<file path="config.mk">
export PLATFORM = asap7
export DESIGN_NAME = clock_period_monitor_flat
export DESIGN_NICKNAME = d
export VERILOG_FILES = /design/src/rtl/clock_period_monitor_if.sv /design/src/rtl/clock_period_monitor.sv /design/src/flat_wrapper.sv
export SDC_FILE = /design/constraint.sdc
export NUM_CORES = 1
export LEC_CHECK = 0
export ABC_CLOCK_PERIOD_IN_PS = 220
export BUFFER_PORTS_ARGS = -buffer_cell BUFx2_ASAP7_75t_R
export CAP_MARGIN = 20
export CORE_ASPECT_RATIO = 0.9
export CORE_MARGIN = 0.5
export CORE_UTILIZATION = 53
export CORNER = BC
export CTS_CLUSTER_DIAMETER = 5
export DETAILED_ROUTE_END_ITERATION = 6
export PLACE_DENSITY = 0.86
export SLEW_MARGIN = 10
export SYNTH_ARGS = -nofsm -noshare
export SYNTH_HDL_FRONTEND = slang
export SYNTH_SLANG_ARGS = --single-unit
</file>
<file path="constraint.sdc">
# times in ps, capacitances in fF
create_clock -name clock_in -period 220 [get_ports clock_in]
set_input_delay 44 -clock clock_in [delete_from_list [all_inputs] [get_ports clock_in]]
set_output_delay 44 -clock clock_in [all_outputs]
set_load 5 [all_outputs]
</file>
<file path="src/rtl/clock_period_monitor_if.sv">
// clock_period_monitor_if
//   Result handshake between the clock period monitor and its consumer.
//   period_out   : cycles between consecutive rising edges of the monitored clock
//   high_out     : cycles from a rising edge to the following falling edge
//   result_valid : period_out/high_out hold an unacknowledged result
//   result_ack   : consumer acknowledge, clears result_valid
//   master = monitor side, slave = consumer side.
interface clock_period_monitor_if #(
   parameter int unsigned WIDTH = 32
);
   logic [WIDTH-1:0] period_out;
   logic [WIDTH-1:0] high_out;
   logic             result_valid;
   logic             result_ack;

   modport master (
      output period_out,
      output high_out,
      output result_valid,
      input  result_ack
   );

   modport slave (
      input  period_out,
      input  high_out,
      input  result_valid,
      output result_ack
   );
endinterface

</file>
<file path="src/rtl/clock_period_monitor.sv">
// clock_period_monitor
//   Measures a slow clock (sample_in) as data in the clock_in domain and
//   reports its period and high time in clock_in cycles. Raises stalled when
//   no rising edge is seen within TIMEOUT cycles.
// Ports:
//   clock_in  : system clock, all logic on its rising edge
//   reset     : synchronous, active-high reset
//   enable    : level-sensitive measurement enable
//   sample_in : monitored slow clock, asynchronous to clock_in
//   res       : result handshake (period_out, high_out, result_valid, result_ack)
//   overrun   : sticky, an unacknowledged result was overwritten
//   stalled   : no rising edge within TIMEOUT cycles
module clock_period_monitor #(
   parameter int unsigned WIDTH   = 32,
   parameter int unsigned TIMEOUT = 1000000
) (
   input  logic                   clock_in,
   input  logic                   reset,
   input  logic                   enable,
   input  logic                   sample_in,
   clock_period_monitor_if.master res,
   output logic                   overrun,
   output logic                   stalled
);

   localparam logic [WIDTH-1:0] TIMEOUT_CNT = WIDTH'(TIMEOUT);

   typedef enum logic [1:0] {
      IDLE,
      ARM,
      MEASURE
   } state_t;

   state_t           state;
   state_t           state_next;

   logic             s1;
   logic             s2;
   logic             s3;
   logic             rise;
   logic             fall;

   logic [WIDTH-1:0] cnt;
   logic [WIDTH-1:0] cnt_next;
   logic [WIDTH-1:0] high_shadow;
   logic             stalled_next;
   logic             latch;
   logic             capture_high;

   // s1/s2 resynchronise sample_in; s3 is the previous synchronised value
   assign rise = s2 & ~s3;
   assign fall = ~s2 & s3;

   always_ff @(posedge clock_in) begin
      if (reset) begin
         state <= IDLE;
      end else begin
         state <= state_next;
      end
   end

   // A rise always wins over the timeout check, so a period of exactly
   // TIMEOUT cycles is still measured.
   always_comb begin
      state_next   = state;
      cnt_next     = cnt;
      stalled_next = stalled;
      latch        = 1'b0;
      capture_high = 1'b0;
      if (!enable) begin
         state_next   = IDLE;
         cnt_next     = '0;
         stalled_next = 1'b0;
      end else begin
         case (state)
            IDLE: begin
               state_next   = ARM;
               cnt_next     = '0;
               stalled_next = 1'b0;
            end
            ARM: begin
               if (rise) begin
                  cnt_next   = WIDTH'(1);
                  state_next = MEASURE;
               end else if (cnt == TIMEOUT_CNT) begin
                  stalled_next = 1'b1;
                  cnt_next     = '0;
               end else begin
                  cnt_next = cnt + WIDTH'(1);
               end
            end
            MEASURE: begin
               if (rise) begin
                  latch        = 1'b1;
                  stalled_next = 1'b0;
                  cnt_next     = WIDTH'(1);
               end else if (cnt == TIMEOUT_CNT) begin
                  stalled_next = 1'b1;
                  cnt_next     = '0;
                  state_next   = ARM;
               end else begin
                  cnt_next     = cnt + WIDTH'(1);
                  capture_high = fall;
               end
            end
            default: begin
               state_next = IDLE;
               cnt_next   = '0;
            end
         endcase
      end
   end

   always_ff @(posedge clock_in) begin
      if (reset) begin
         s1               <= 1'b0;
         s2               <= 1'b0;
         s3               <= 1'b0;
         cnt              <= '0;
         high_shadow      <= '0;
         stalled          <= 1'b0;
         overrun          <= 1'b0;
         res.period_out   <= '0;
         res.high_out     <= '0;
         res.result_valid <= 1'b0;
      end else begin
         s1      <= sample_in;
         s2      <= s1;
         s3      <= s2;
         cnt     <= cnt_next;
         stalled <= stalled_next;
         if (capture_high) begin
            high_shadow <= cnt;
         end
         // A latch coinciding with an ack keeps valid high without overrun
         if (latch) begin
            res.period_out   <= cnt;
            res.high_out     <= high_shadow;
            res.result_valid <= 1'b1;
            if (res.result_valid && !res.result_ack) begin
               overrun <= 1'b1;
            end
         end else if (res.result_ack) begin
            res.result_valid <= 1'b0;
         end
      end
   end

endmodule
</file>
<file path="src/flat_wrapper.sv">
// flat-port wrapper written by rule: the top's interface ports become plain ports
module clock_period_monitor_flat 
#(
   parameter int unsigned WIDTH   = 32,
   parameter int unsigned TIMEOUT = 1000000
)
  (clock_in, reset, enable, sample_in, overrun, stalled, res_period_out, res_high_out, res_result_valid, res_result_ack);
  clock_period_monitor_if #(.WIDTH(WIDTH)) res_i ();
  input  logic clock_in;
  input  logic reset;
  input  logic enable;
  input  logic sample_in;
  output logic overrun;
  output logic stalled;
  output wire logic [$bits(res_i.period_out)-1:0] res_period_out;
  output wire logic [$bits(res_i.high_out)-1:0] res_high_out;
  output wire logic [$bits(res_i.result_valid)-1:0] res_result_valid;
  input wire logic [$bits(res_i.result_ack)-1:0] res_result_ack;
  assign res_period_out = res_i.period_out;
  assign res_high_out = res_i.high_out;
  assign res_result_valid = res_i.result_valid;
  assign res_i.result_ack = res_result_ack;
  clock_period_monitor #(.WIDTH(WIDTH), .TIMEOUT(TIMEOUT)) u_core (.clock_in(clock_in), .reset(reset), .enable(enable), .sample_in(sample_in), .res(res_i), .overrun(overrun), .stalled(stalled));
endmodule
</file>
Yosys cells after proc, flatten, opt, wreduce, memory -nomap -nowiden:

Cells that the tools add are included.

* bits in registers: 136
* bits in latches: 0
* memory bits (writable): 0
* bits in read-only memories: 0
* bits of input ports: 5
* output and inout port bits: 67
* logic and storage cells: 57
* memories kept: 0

* add/sub/neg operators: 1
* $mul: 0
* divide/modulo/power cells: 0
* order comparisons: 0
* eq/ne operators: 7
* shifts and indexed selects: 0
* multiplexer cells: 19
* bitwise logic cells: 6
* reductions and logical operators: 12

Operators with widths (count)
* $add A32 B1 Y32 const B: 1
* $eq A32 B20 Y1 const B: 1
* $mux W1: 14
* $mux W2: 3
* $pmux W2 S3: 1
* $reduce_or A5 Y1: 1
* $ne A2 B1 Y1 const B: 2
* $ne A2 B2 Y1 const B: 2
* $not A1 Y1: 4
* $reduce_and A2 Y1: 2
* $reduce_or A2 Y1: 2
* $pmux W1 S3: 1
* $reduce_and A3 Y1: 1
* $reduce_bool A3 Y1: 1
* $reduce_or A3 Y1: 1
* $and A1 B1 Y1: 2
* $eq A2 B1 Y1 const B: 1
* $eq A2 B2 Y1 const B: 1
* $logic_not A2 Y1: 1
* $reduce_bool A2 Y1: 1
* $logic_and A1 B1 Y1: 1
* $logic_not A1 Y1: 1

Longest topological paths before layout:

Gate-level depths: netlist of the first run.

* word-level depth: 6
* mapped depth: 9
* depth with buffers taken out: 5

Worst setup path after synthesis of the first run:

Ideal clock, no wire load.

* kind: reg-to-reg
* start: reg u_core.cnt[4]
* end: reg u_core.cnt[28]
* library setup time: 15.0 ps
* arrival: 205.9 ps
* data required time: 205.0 ps
* setup slack: -1.0 ps
* cell stages (with the launch flop): 9
* path buffers: 3
* period minus slack after synthesis: 221.0 ps
* cells stage by stage: DFFHQNx1 -> BUFx6f -> OR5x1 -> BUFx3 -> OR3x1 -> BUFx6f -> OR3x1 -> XOR2x2 -> AND2x2

* longest elaborated chain between the ends: 2
* elaborated cells on any way between the ends: 3
* those cells by class: add/sub: 1; eq/ne: 1; reduce/logical: 1

RTL lines
* start, declared: RTL line clock_period_monitor.sv:43 `logic [WIDTH-1:0] cnt;`
* start signal, assigned: RTL line clock_period_monitor.sv:130 `cnt <= cnt_next;`
* parallel branches: the longest is 2 deep, another holds $add A32 B1 Y32

Parallel ways; which one is timed is not known.
A chain may end at the register's enable or synchronous reset.

Worst setup path after layout of the first run:

* start: reg u_core.cnt[0]
* end: reg u_core.cnt[23]

Same word-level chain as after synthesis.

==> out/qor.yml, run 1 <==
die:
  core_area_um2: 151
  die_y_um: 12.8
  die_w_um: 14.1
  start_util: 0.540
  io_pins: 72
  rows: 43
  die-area_um2: 180
clocking:
  numCtsBuffers: 17
  cts_buffer_depth: 2
  clk_pin_slew_worst_paths_ps: 12
  cts_tree: "built"
  ctsHtreeMaxLevel: 4
  clock-sinks: 136
  cts-root-buf: "BUFx4"
  post_cts_resized: 0
  clk_latency_ps: 68
yosys:
  syn_area_um2: 81.5
  synth_ff_type: "DFFHQNx1"
  netlist_instances: 582
  synth.top_cell.area_share: 0.486
  synthArstFlopShare: 0
  yosysUniqueCellTypes: 30
  syn_avg_cell_area_um2: 0.140
  yosysMostFrequentCell: "DFFHQNx1"
  ys_ff_latch: 136
  synthTopCellsByCount: "DFFHQNx1, NAND2x1, INVx1"
  synth_area_leader_cell: "DFFHQNx1"
  yosysWarnings: 1
  synthesis.nets: 587
  synth-seq-area-share: 0.486
  ys_top_cells_by_area: "DFFHQNx1, OA211x2, NAND2x1"
route:
  dr.pass1.iters: 4
  wl_m2_um: 575
  routed_wl_um: 1450
  avgRoutedWirePerCell_um: 1.90
  ant_nets: 0
  viasPerCell: 7.14
  post-route-drc-count: 0
  wl_m4_um: 152
  vias: 5458
  drt_iter0_markers: 159
  m3_length_um: 687
timing:
  period_needed_ps: 218
  max_freq_mhz: 4580
  rsz0062_at_grt: "false"
  fin_crit_sh: 0.992
  setup_slack_ps: 1.76
  finalClockSkew_ps: 11.4
  hold_violations: 0
  finalSetupViolCount: 0
  worst_slew_pin_slew_ps: 78.5
  maxSlewHeadroom: 0.755
  drv_slew: 0
setup_path:
  crit_fanout: 26
  cp.required_ps: 277
  endpoint_kind: "flop"
  crit_arrival_ps: 276
  start_kind: "flop"
  slowest_delay_ps: 45
  cpMostUsedCell: "AND5x1"
  r2r_setup_slack_ps: 2
  cp_top_family: "simple AND/OR/NAND/NOR gates"
  crit_chain: "AND4x1 > AND5x1 > AND5x1 > AOI21x1 > BUFx6f > OA211x2"
  crit_buf_inv: 1
  critPathSlowestCell: "DFFHQNx1"
  critPathKind: "reg -> reg"
outcome:
  status: "finished clean"
cells_and_area:
  diodes: 0
  final_util: 0.640
  syn_to_final_growth_pct: 18.6
  num-nets-final: 670
  final_area_um2: 96.7
  drive_gt1_frac: 0.388
power:
  power_mw: 2.28
  ir_worst_vdd_mv: 8.90
  cellPowerDensity_mw_per_mm2: 23600
  p_leak_nw: 69.5
global_route:
  grt-ovfl-total: 0
  grt_pass1_wl_um: 2360
  gr-usage-all-layers: 0.103
  grt_pass1_vias: 5018
  grt_max_degree: 57
place:
  place.gp.congestion: 0.588
  hpwl_um: 1010
  portBuffers: 71
  placed_area_um2: 88.6
  preCtsSetupSlack_ps: 10.2
job:
  max_cap_violations: 0
min_path:
  min_path_type: "in -> reg"
==> per-layer routing <==
metal,track usage,part of all wire,vias up
M1,-,-,2126
M2,0.247,0.40,2895
M3,0.193,0.47,379
M4,0.0364,0.10,58
M5,0.0282,0.024,0
M6,0,0,0
M7,0,0,-
==> per-stage QoR <==
step / std cells / setup TNS (ps) / hold WS [ps]
after floorplan: 582 / -0.964 / 32.7
after global placement: 726 / 0 / 33.1
after detailed placement: 726 / 0 / 33.4
after CTS: 760 / 0 / 0.771
after global routing: 764 / 0 / 0.354
final: 764 / 0 / 2.82
==> sequential cells by signal, indices dropped and copies added (netlist names) <==
| register | count |
|---|---|
| u_core.s1 | 1 |
| u_core.s3 | 1 |
| u_core.overrun | 1 |
| u_core.state | 2 |
| u_core.res.period_out | 32 |
| u_core.high_shadow | 32 |
| u_core.cnt | 32 |
| u_core.res.high_out | 32 |
| u_core.stalled | 1 |
| u_core.res.result_valid | 1 |
| u_core.s2 | 1 |
==> area by class of cell <==
class / count / area, um^2
Inverter: 76 / 3.32
Sequential cell: 136 / 39.7
Fill cell: 649 / 54.4
Clock inverter: 5 / 0.919
Timing Repair Buffer: 124 / 10.6
Tap cell: 86 / 2.51
Clock buffer: 27 / 6.72
Multi-Input combinational cell: 310 / 33.0
==> final timing paths <==
path,startpoint,cells after the start,end
hold reg to reg,u_core.s1$_SDFF_PP0_,1,u_core.s2$_SDFF_PP0_
hold / removal,reset,3,u_core.overrun$_SDFFE_PP0P_
setup / recovery,u_core.cnt[0]$_SDFF_PP0_,6,u_core.cnt[23]$_SDFF_PP0_
setup reg to reg,u_core.cnt[0]$_SDFF_PP0_,6,u_core.cnt[23]$_SDFF_PP0_
==> cells by family after synthesis <==
family / after synthesis / synth area share
XOR/XNOR: 9 / 0.0177
AND/OR/NAND/NOR: 177 / 0.199
AO/OA/AOI/OAI: 124 / 0.188
flip-flops: 136 / 0.486
buffers and inverters: 136 / 0.109
==> report_power, final <==
| part | total [mW] | switching, mW | internal (mW) |
|---|---|---|---|
| combinational | 0.0316 | 0.0206 | 0.0110 |
| sequential | 0.937 | 0.00201 | 0.935 |
| clock | 1.32 | 0.413 | 0.902 |
| total | 2.28 | 0.435 | 1.85 |
==> worst min-delay path, cell delays in order <==
cell,delay (ps)
BUFx2,10
BUFx2,17
AOI21x1,7
==> layout by cell type, fill, tap and decap left out, types with 2 or more instances in the layout <==
cell and n:
CKINVDCx5p33 2, BUFx10 16, BUFx6f 8, BUFx3 41
OA211x2 70, INVx5 2, OA21x2 4, OR5x1 3
AND3x1 19, OAI22x1 32, BUFx24 6, BUFx12 5
DFFHQNx1 136, AND3x2 2, AND2x2 13, AND5x1 5
OAI21x1 12, NOR2x1 4, NAND2x1 80, OR3x1 22
BUFx2 74, AND4x1 10, AO32x1 2, OR4x1 9
XOR2x2 8, INVx1 76, OR2x2 7, AOI21x1 2
==> what timing repair did <==
item,in CTS,in global routing
hold buffers,2,1
setup buffers,0,3
endpoints found under the setup margin,0,3
endpoints found under the hold margin,4,1
No activity file was read; power rests on OpenSTA's default activity.
==> inputs of run 2 (changes only) <==
--- a/config.mk
+++ b/config.mk
@@ -19,3 +19,4 @@
 export SYNTH_ARGS = -nofsm -noshare
 export SYNTH_HDL_FRONTEND = slang
 export SYNTH_SLANG_ARGS = --single-unit
+export TNS_END_PERCENT = 5
==> constraint.sdc (replaced) <==
# times in ps, capacitances in fF
create_clock -name clock_in -period 220 [get_ports clock_in]
set_input_delay 11 -clock clock_in [delete_from_list [all_inputs] [get_ports clock_in]]
set_output_delay 11 -clock clock_in [all_outputs]
set_load 5 [all_outputs]
==> run 2 against run 1 <==
Net effect: clock skew down 2.4 ps; non-clock buffer count grew 16; flip-flop and latch count is the same; final cell count is 2.0% higher; maximum frequency grew 0.99%; sequential power barely moved; design area is 1.6% lower; combinational power is 17% higher; setup slack gained 2.1 ps; largest cell class unchanged; total power is 15% lower; routed wire length is 0.69% higher; die area unchanged.
==> out/qor.yml, run 2 (synthesized netlist as in run 1, its figures left out) <==
die:
  rows: 43  # unchanged
  die_w_um: 14.1  # unchanged
  start_util: 0.540  # unchanged
  die-area_um2: 180  # unchanged
  core_area_um2: 151  # unchanged
  io_pins: 72  # unchanged
  die_y_um: 12.8  # unchanged
cells_and_area:
  fillers: 687  # +5.9%
  seq_area_um2: 39.7  # about the same
  final_common_cell: "DFFHQNx1"
  final_util: 0.630  # -0.00994
  final_cell_count_no_fill: 779  # +2.0%
  final_area_um2: 95.2  # -1.6%
  num-nets-final: 686  # +2.4%
  multiInputGateArea_um2: 33.0  # unchanged
  most-common-layout-cells: "DFFHQNx1, BUFx2, NAND2x1, INVx1, OA211x2"
  syn_to_final_growth_pct: 16.8
  drive_gt1_frac: 0.404  # +0.0161
  diodes: 0  # unchanged
clocking:
  cts-root-buf: "BUFx4"
  ctsHtreeMaxLevel: 4  # unchanged
  clk_pin_slew_worst_paths_ps: 12  # about the same
  numCtsBuffers: 17  # unchanged
  cts_tree: "built"
  clock-sinks: 136  # unchanged
  cts_buffer_depth: 2  # unchanged
  clk_latency_ps: 66  # -2 ps
global_route:
  gr-usage-all-layers: 0.103  # +0.000343
  top_usage_layer: "M2"
  grt_pass1_vias: 5145  # +2.5%
  grt_max_degree: 54  # -5.3%
  grt_pass1_wl_um: 2380  # +0.59%
  use_m2: 0.233  # -0.0141
  m4_usage: 0.0366  # +0.000223
  grt-ovfl-total: 0  # unchanged
  use_m3: 0.203  # +0.0106
power:
  p_leak_nw: 67.7  # -2.7%
  power_frac_clock: 0.500  # -0.076
  p_comb_frac: 0.019  # +0.005
  swShare: 0.225  # +0.0344
  seq_power_share: 0.481  # +0.071
  ir_worst_vdd_mv: 10.8  # +21%
  cellPowerDensity_mw_per_mm2: 20400  # -13%
  p_sw_mw: 0.438  # +0.59%
  p_int_mw: 1.51  # -18%
outcome:
  status: "finished clean"
setup_path:
  slowest_delay_ps: 45  # about the same
  cp_top_family: "simple AND/OR/NAND/NOR gates"
  start_kind: "flop"
  cpMostUsedCell: "AND5x1"
  endpoint_kind: "flop"
  crit_fanout: 31  # +19%
  critPathKind: "reg -> reg"
  critPathSlowestCell: "DFFHQNx1"
  crit_arrival_ps: 273  # -3 ps
  cp.required_ps: 277  # about the same
  crit_chain: "AND4x1 > AND5x1 > AND5x1 > AOI21x1 > BUFx6f > OA211x2"
  crit_buf_inv: 1  # unchanged
route:
  vias: 5476  # +0.33%
  m3_length_um: 719  # +4.7%
  post-route-drc-count: 0  # unchanged
  dr.pass1.iters: 4  # unchanged
  wl_m4_um: 148  # -2.6%
  ant_nets: 0  # unchanged
  drt_iter0_markers: 144  # -9.4%
  avgRoutedWirePerCell_um: 1.87  # -1.2%
  wl_m2_um: 556  # -3.3%
  viasPerCell: 7.03  # -1.6%
  routed_wl_um: 1460  # +0.69%
place:
  place.gp.congestion: 0.574  # -2.4%
  placed_cells: 731  # +0.69%
  portBuffers: 71  # unchanged
  hpwl_um: 1020  # +1.4%
  placed_area_um2: 88.6  # about the same
timing:
  maxSlewHeadroom: 0.667  # -0.0879
  finalSetupViolCount: 0  # unchanged
  fin_crit_sh: 0.982  # -0.00968
  drv_slew: 0  # unchanged
  max_freq_mhz: 4630  # +0.99%
  worst_slew_pin_slew_ps: 107  # +28.1 ps
  hold_violations: 0  # unchanged
  finalClockSkew_ps: 8.98  # -2.44 ps
  period_needed_ps: 216  # -2.13 ps
  rsz0062_at_grt: "false"
job:
  max_cap_violations: 0  # unchanged
min_path:
  min_path_type: "in -> reg"
-- run 2: cell types whose count changed in the layout (fill, tap and decap cells not counted), moves of 2 or more --
cell,change
CKINVDCx5p33,-2
BUFx3,+7
BUFx12,-2
BUFx24,-6
INVx5,+2
BUFx6f,-2
INVx6,+2
BUFx2,+12
INVx3,+3
-- run 2: area by class of cell --
class                   instances  area share
flip-flops and latches        136       0.417
multi-input cells             310       0.347
repair buffers                140       0.119
clock buffers                  20      0.0427
inverters                      76      0.0351
well taps                      86      0.0263
clock inverters                11      0.0135
-- run 2: power groups by stage --
stage	Sequential [mW]	Combinational, mW	Clock (mW)
final	0.937	0.0370	0.972
after global routing	0.936	0.0386	1.01
after CTS	0.937	0.0361	0.978
after detailed placement	0.966	0.0310	0
after global placement	0.966	0.0305	0
after floorplan	0.965	0.0277	0
-- run 2: layer usage --
layer,vias to the layer above,share of wire
M7,-,0
M6,0,0
M5,0,0.024
M4,52,0.10
M3,351,0.49
M2,2916,0.38
M1,2157,-
-- run 2: metrics by stage --
stage	hold slack [ps]	setup WS, ps	total power, mW	TNS [ps]
after floorplan	13.2	-0.964	0.993	-1.45
after global placement	24.7	13.0	0.996	0
after detailed placement	25.3	11.4	0.997	0
after CTS	1.55	9.89	1.95	0
after global routing	2.50	0.846	1.98	0
final	4.11	3.89	1.95	0
-- run 2: worst paths after layout --
check	cells after the start	from	slack [ps]	end
max	6	u_core.cnt[4]$_SDFF_PP0_	4	u_core.cnt[25]$_SDFF_PP0_
min	7	res_result_ack	4	u_core.overrun$_SDFFE_PP0P_
max reg2reg	6	u_core.cnt[4]$_SDFF_PP0_	4	u_core.cnt[25]$_SDFF_PP0_
min reg2reg	1	u_core.s1$_SDFF_PP0_	26	u_core.s2$_SDFF_PP0_
-- run 2: tightest hold or removal path, delay by kind of cell --
family,cells,cell delay [ps]
simple gates,2,16
buf+inv,4,47
compound gates,1,7
-- run 2: timing repair --
action,CTS,global route
setup buffers,0,2
gates resized for setup,0,2
endpoints found under the setup margin,0,13
hold buffers,15,0
endpoints found under the hold margin,10,0
==> inputs of run 3 (changes only) <==
--- a/config.mk
+++ b/config.mk
@@ -15,6 +15,7 @@
 export CTS_CLUSTER_DIAMETER = 5
 export DETAILED_ROUTE_END_ITERATION = 6
 export PLACE_DENSITY = 0.86
+export REMOVE_ABC_BUFFERS = 1
 export SLEW_MARGIN = 10
 export SYNTH_ARGS = -nofsm -noshare
 export SYNTH_HDL_FRONTEND = slang
==> run 3 against run 2 <==
Net effect: routed wire length shrank 7.6%; via count shrank 2.7%; die area is the same; design area grew 0.47%; utilization grew 0.30 points; largest power group unchanged; largest cell class unchanged; clock-buffer cell count grew 6; global-route usage shrank 0.72 points.
==> out/qor.yml, run 3 (synthesized netlist as in run 1, its figures left out) <==
timing:
  hold_violations: 0  # unchanged
  period_needed_ps: 214  # -2.21 ps
  maxSlewHeadroom: 0.540  # -0.127
  drv_slew: 0  # unchanged
  worst_hold_slack_ps: 3.41  # -0.699 ps
  worst_slew_pin_slew_ps: 147  # +40.8 ps
  finalSetupViolCount: 0  # unchanged
  fin_crit_sh: 0.972  # -0.0101
  max_freq_mhz: 4680  # +1.0%
  finalClockSkew_ps: 3.88  # -5.10 ps
job:
  max_cap_violations: 0  # unchanged
setup_path:
  critPathSlowestCell: "OA211x2"
  crit_fanout: 68  # +120%
  endpoint_kind: "flop"
  path_depth: 5  # -1
  crit_buf_inv: 2  # +1
  cp.required_ps: 271  # -6 ps
  start_kind: "flop"
  critPathKind: "reg -> reg"
  cp_top_family: "simple AND/OR/NAND/NOR gates"
  crit_chain: "INVx1 > AND2x2 > AND4x2 > BUFx24 > OA211x2"
  reg2reg_depth: 5  # -1
  slowest_delay_ps: 39  # -6 ps
  crit_arrival_ps: 265  # -8 ps
die:
  io_pins: 72  # unchanged
  core_area_um2: 151  # unchanged
  rows: 43  # unchanged
  start_util: 0.540  # unchanged
  die-area_um2: 180  # unchanged
  die_w_um: 14.1  # unchanged
  die_y_um: 12.8  # unchanged
cells_and_area:
  most-common-layout-cells: "DFFHQNx1, BUFx2, NAND2x1, INVx1, OA211x2"
  diodes: 0  # unchanged
  final_area_um2: 95.7  # +0.47%
  final_cell_count_no_fill: 776  # -0.39%
  final_common_cell: "DFFHQNx1"
  fillers: 716  # +4.2%
  syn_to_final_growth_pct: 17.3
  final_util: 0.633  # +0.00299
  num-nets-final: 682  # -0.58%
  drive_gt1_frac: 0.399  # -0.00549
clocking:
  cts_buffer_depth: 2  # unchanged
  cts-root-buf: "BUFx4"
  cts_tree: "built"
  clock-sinks: 136  # unchanged
  post_cts_resized: 0  # unchanged
  ctsHtreeMaxLevel: 4  # unchanged
  clk_pin_slew_worst_paths_ps: 12  # about the same
  numCtsBuffers: 17  # unchanged
  clk_latency_ps: 62  # -4 ps
global_route:
  grt_pass1_vias: 5047  # -1.9%
  use_m3: 0.182  # -0.0215
  top_usage_layer: "M2"
  grt_max_degree: 69  # +28%
  m4_usage: 0.0339  # -0.00268
  use_m2: 0.230  # -0.00302
  gr-usage-all-layers: 0.0958  # -0.00718
  grt_pass1_wl_um: 2260  # -5.1%
  grt-ovfl-total: 0  # unchanged
route:
  vias: 5329  # -2.7%
  viasPerCell: 6.87  # -2.3%
  post-route-drc-count: 0  # unchanged
  routed_wl_um: 1350  # -7.6%
  dr.pass1.iters: 4  # unchanged
  ant_nets: 0  # unchanged
  drt_iter0_markers: 166  # +15%
  avgRoutedWirePerCell_um: 1.74  # -7.2%
place:
  hpwl_um: 952  # -6.5%
  portBuffers: 71  # unchanged
  place.gp.congestion: 0.586  # +2.2%
  placed_area_um2: 88.7  # +0.16%
  placed_cells: 726  # -0.68%
min_path:
  min_path_type: "in -> reg"
  hold_depth: 5  # -2
power:
  cellPowerDensity_mw_per_mm2: 21000  # +2.7%
  p_leak_nw: 68.5  # +1.3%
  ir_worst_vdd_mv: 7.94  # -26%
outcome:
  status: "finished clean"
## run 3: worst reg2reg max path: stages, from the launching register on
cell	delay [ps]
DFFHQNx1	38
INVx1	11
AND2x2	16
AND4x2	31
BUFx24	22
OA211x2	85
## run 3: layout make-up
cell class                      instances  area [um^2]  share of cell area
Clock buffer                           26         5.00              0.0523
Clock inverter                          6        0.583             0.00610
Inverter                               76         3.32              0.0348
Timing Repair Buffer                  136         11.6               0.121
Multi-Input combinational cell        310         33.0               0.345
Tap cell                               86         2.51              0.0262
Sequential cell                       136         39.7               0.415
## run 3: where the power goes
| group | switching [mW] | internal [mW] | total, mW | leakage (nW) |
|---|---|---|---|---|
| Clock | 0.390 | 0.643 | 1.03 | 5.15 |
| Combinational | 0.0218 | 0.0147 | 0.0365 | 40.9 |
| Sequential | 0.00180 | 0.936 | 0.938 | 22.4 |
| Total | 0.413 | 1.59 | 2.01 | 68.5 |
## run 3: routing by layer
metal  vias up  wire length (um)
M7           -                 0
M6           0                 0
M5           0                29
M4          44               121
M3         265               654
M2        2870               542
M1        2150                 -
## run 3: through the flow
step | power [mW] | setup slack [ps] | TNS [ps]
2_1_floorplan | 0.986 | -207 | -15205
3_3_place_gp | 0.996 | 12.1 | 0
3_5_place_dp | 0.997 | 11.5 | 0
4_1_cts | 2.01 | 11.6 | 0
5_1_grt | 2.05 | -0.0681 | -0.0681
6_report | 2.01 | 6.10 | 0
## run 3: path summary, 6_finish.rpt
kind,startpoint,endpoint,slack (ps)
worst max-delay path,u_core.s2$_SDFF_PP0_,u_core.res.period_out[25]$_SDFFE_PP0P_,6
worst min register to register,u_core.s1$_SDFF_PP0_,u_core.s2$_SDFF_PP0_,35
worst max register to register,u_core.s2$_SDFF_PP0_,u_core.res.period_out[25]$_SDFFE_PP0P_,6
worst min-delay path,enable,u_core.state[0]$_SDFFE_PP0P_,3
## run 3: what timing repair did
action,4_1_cts,5_1_grt
hold buffers,14,0
endpoints found under the setup margin,0,14
setup buffers,0,4
endpoints found under the hold margin,9,0
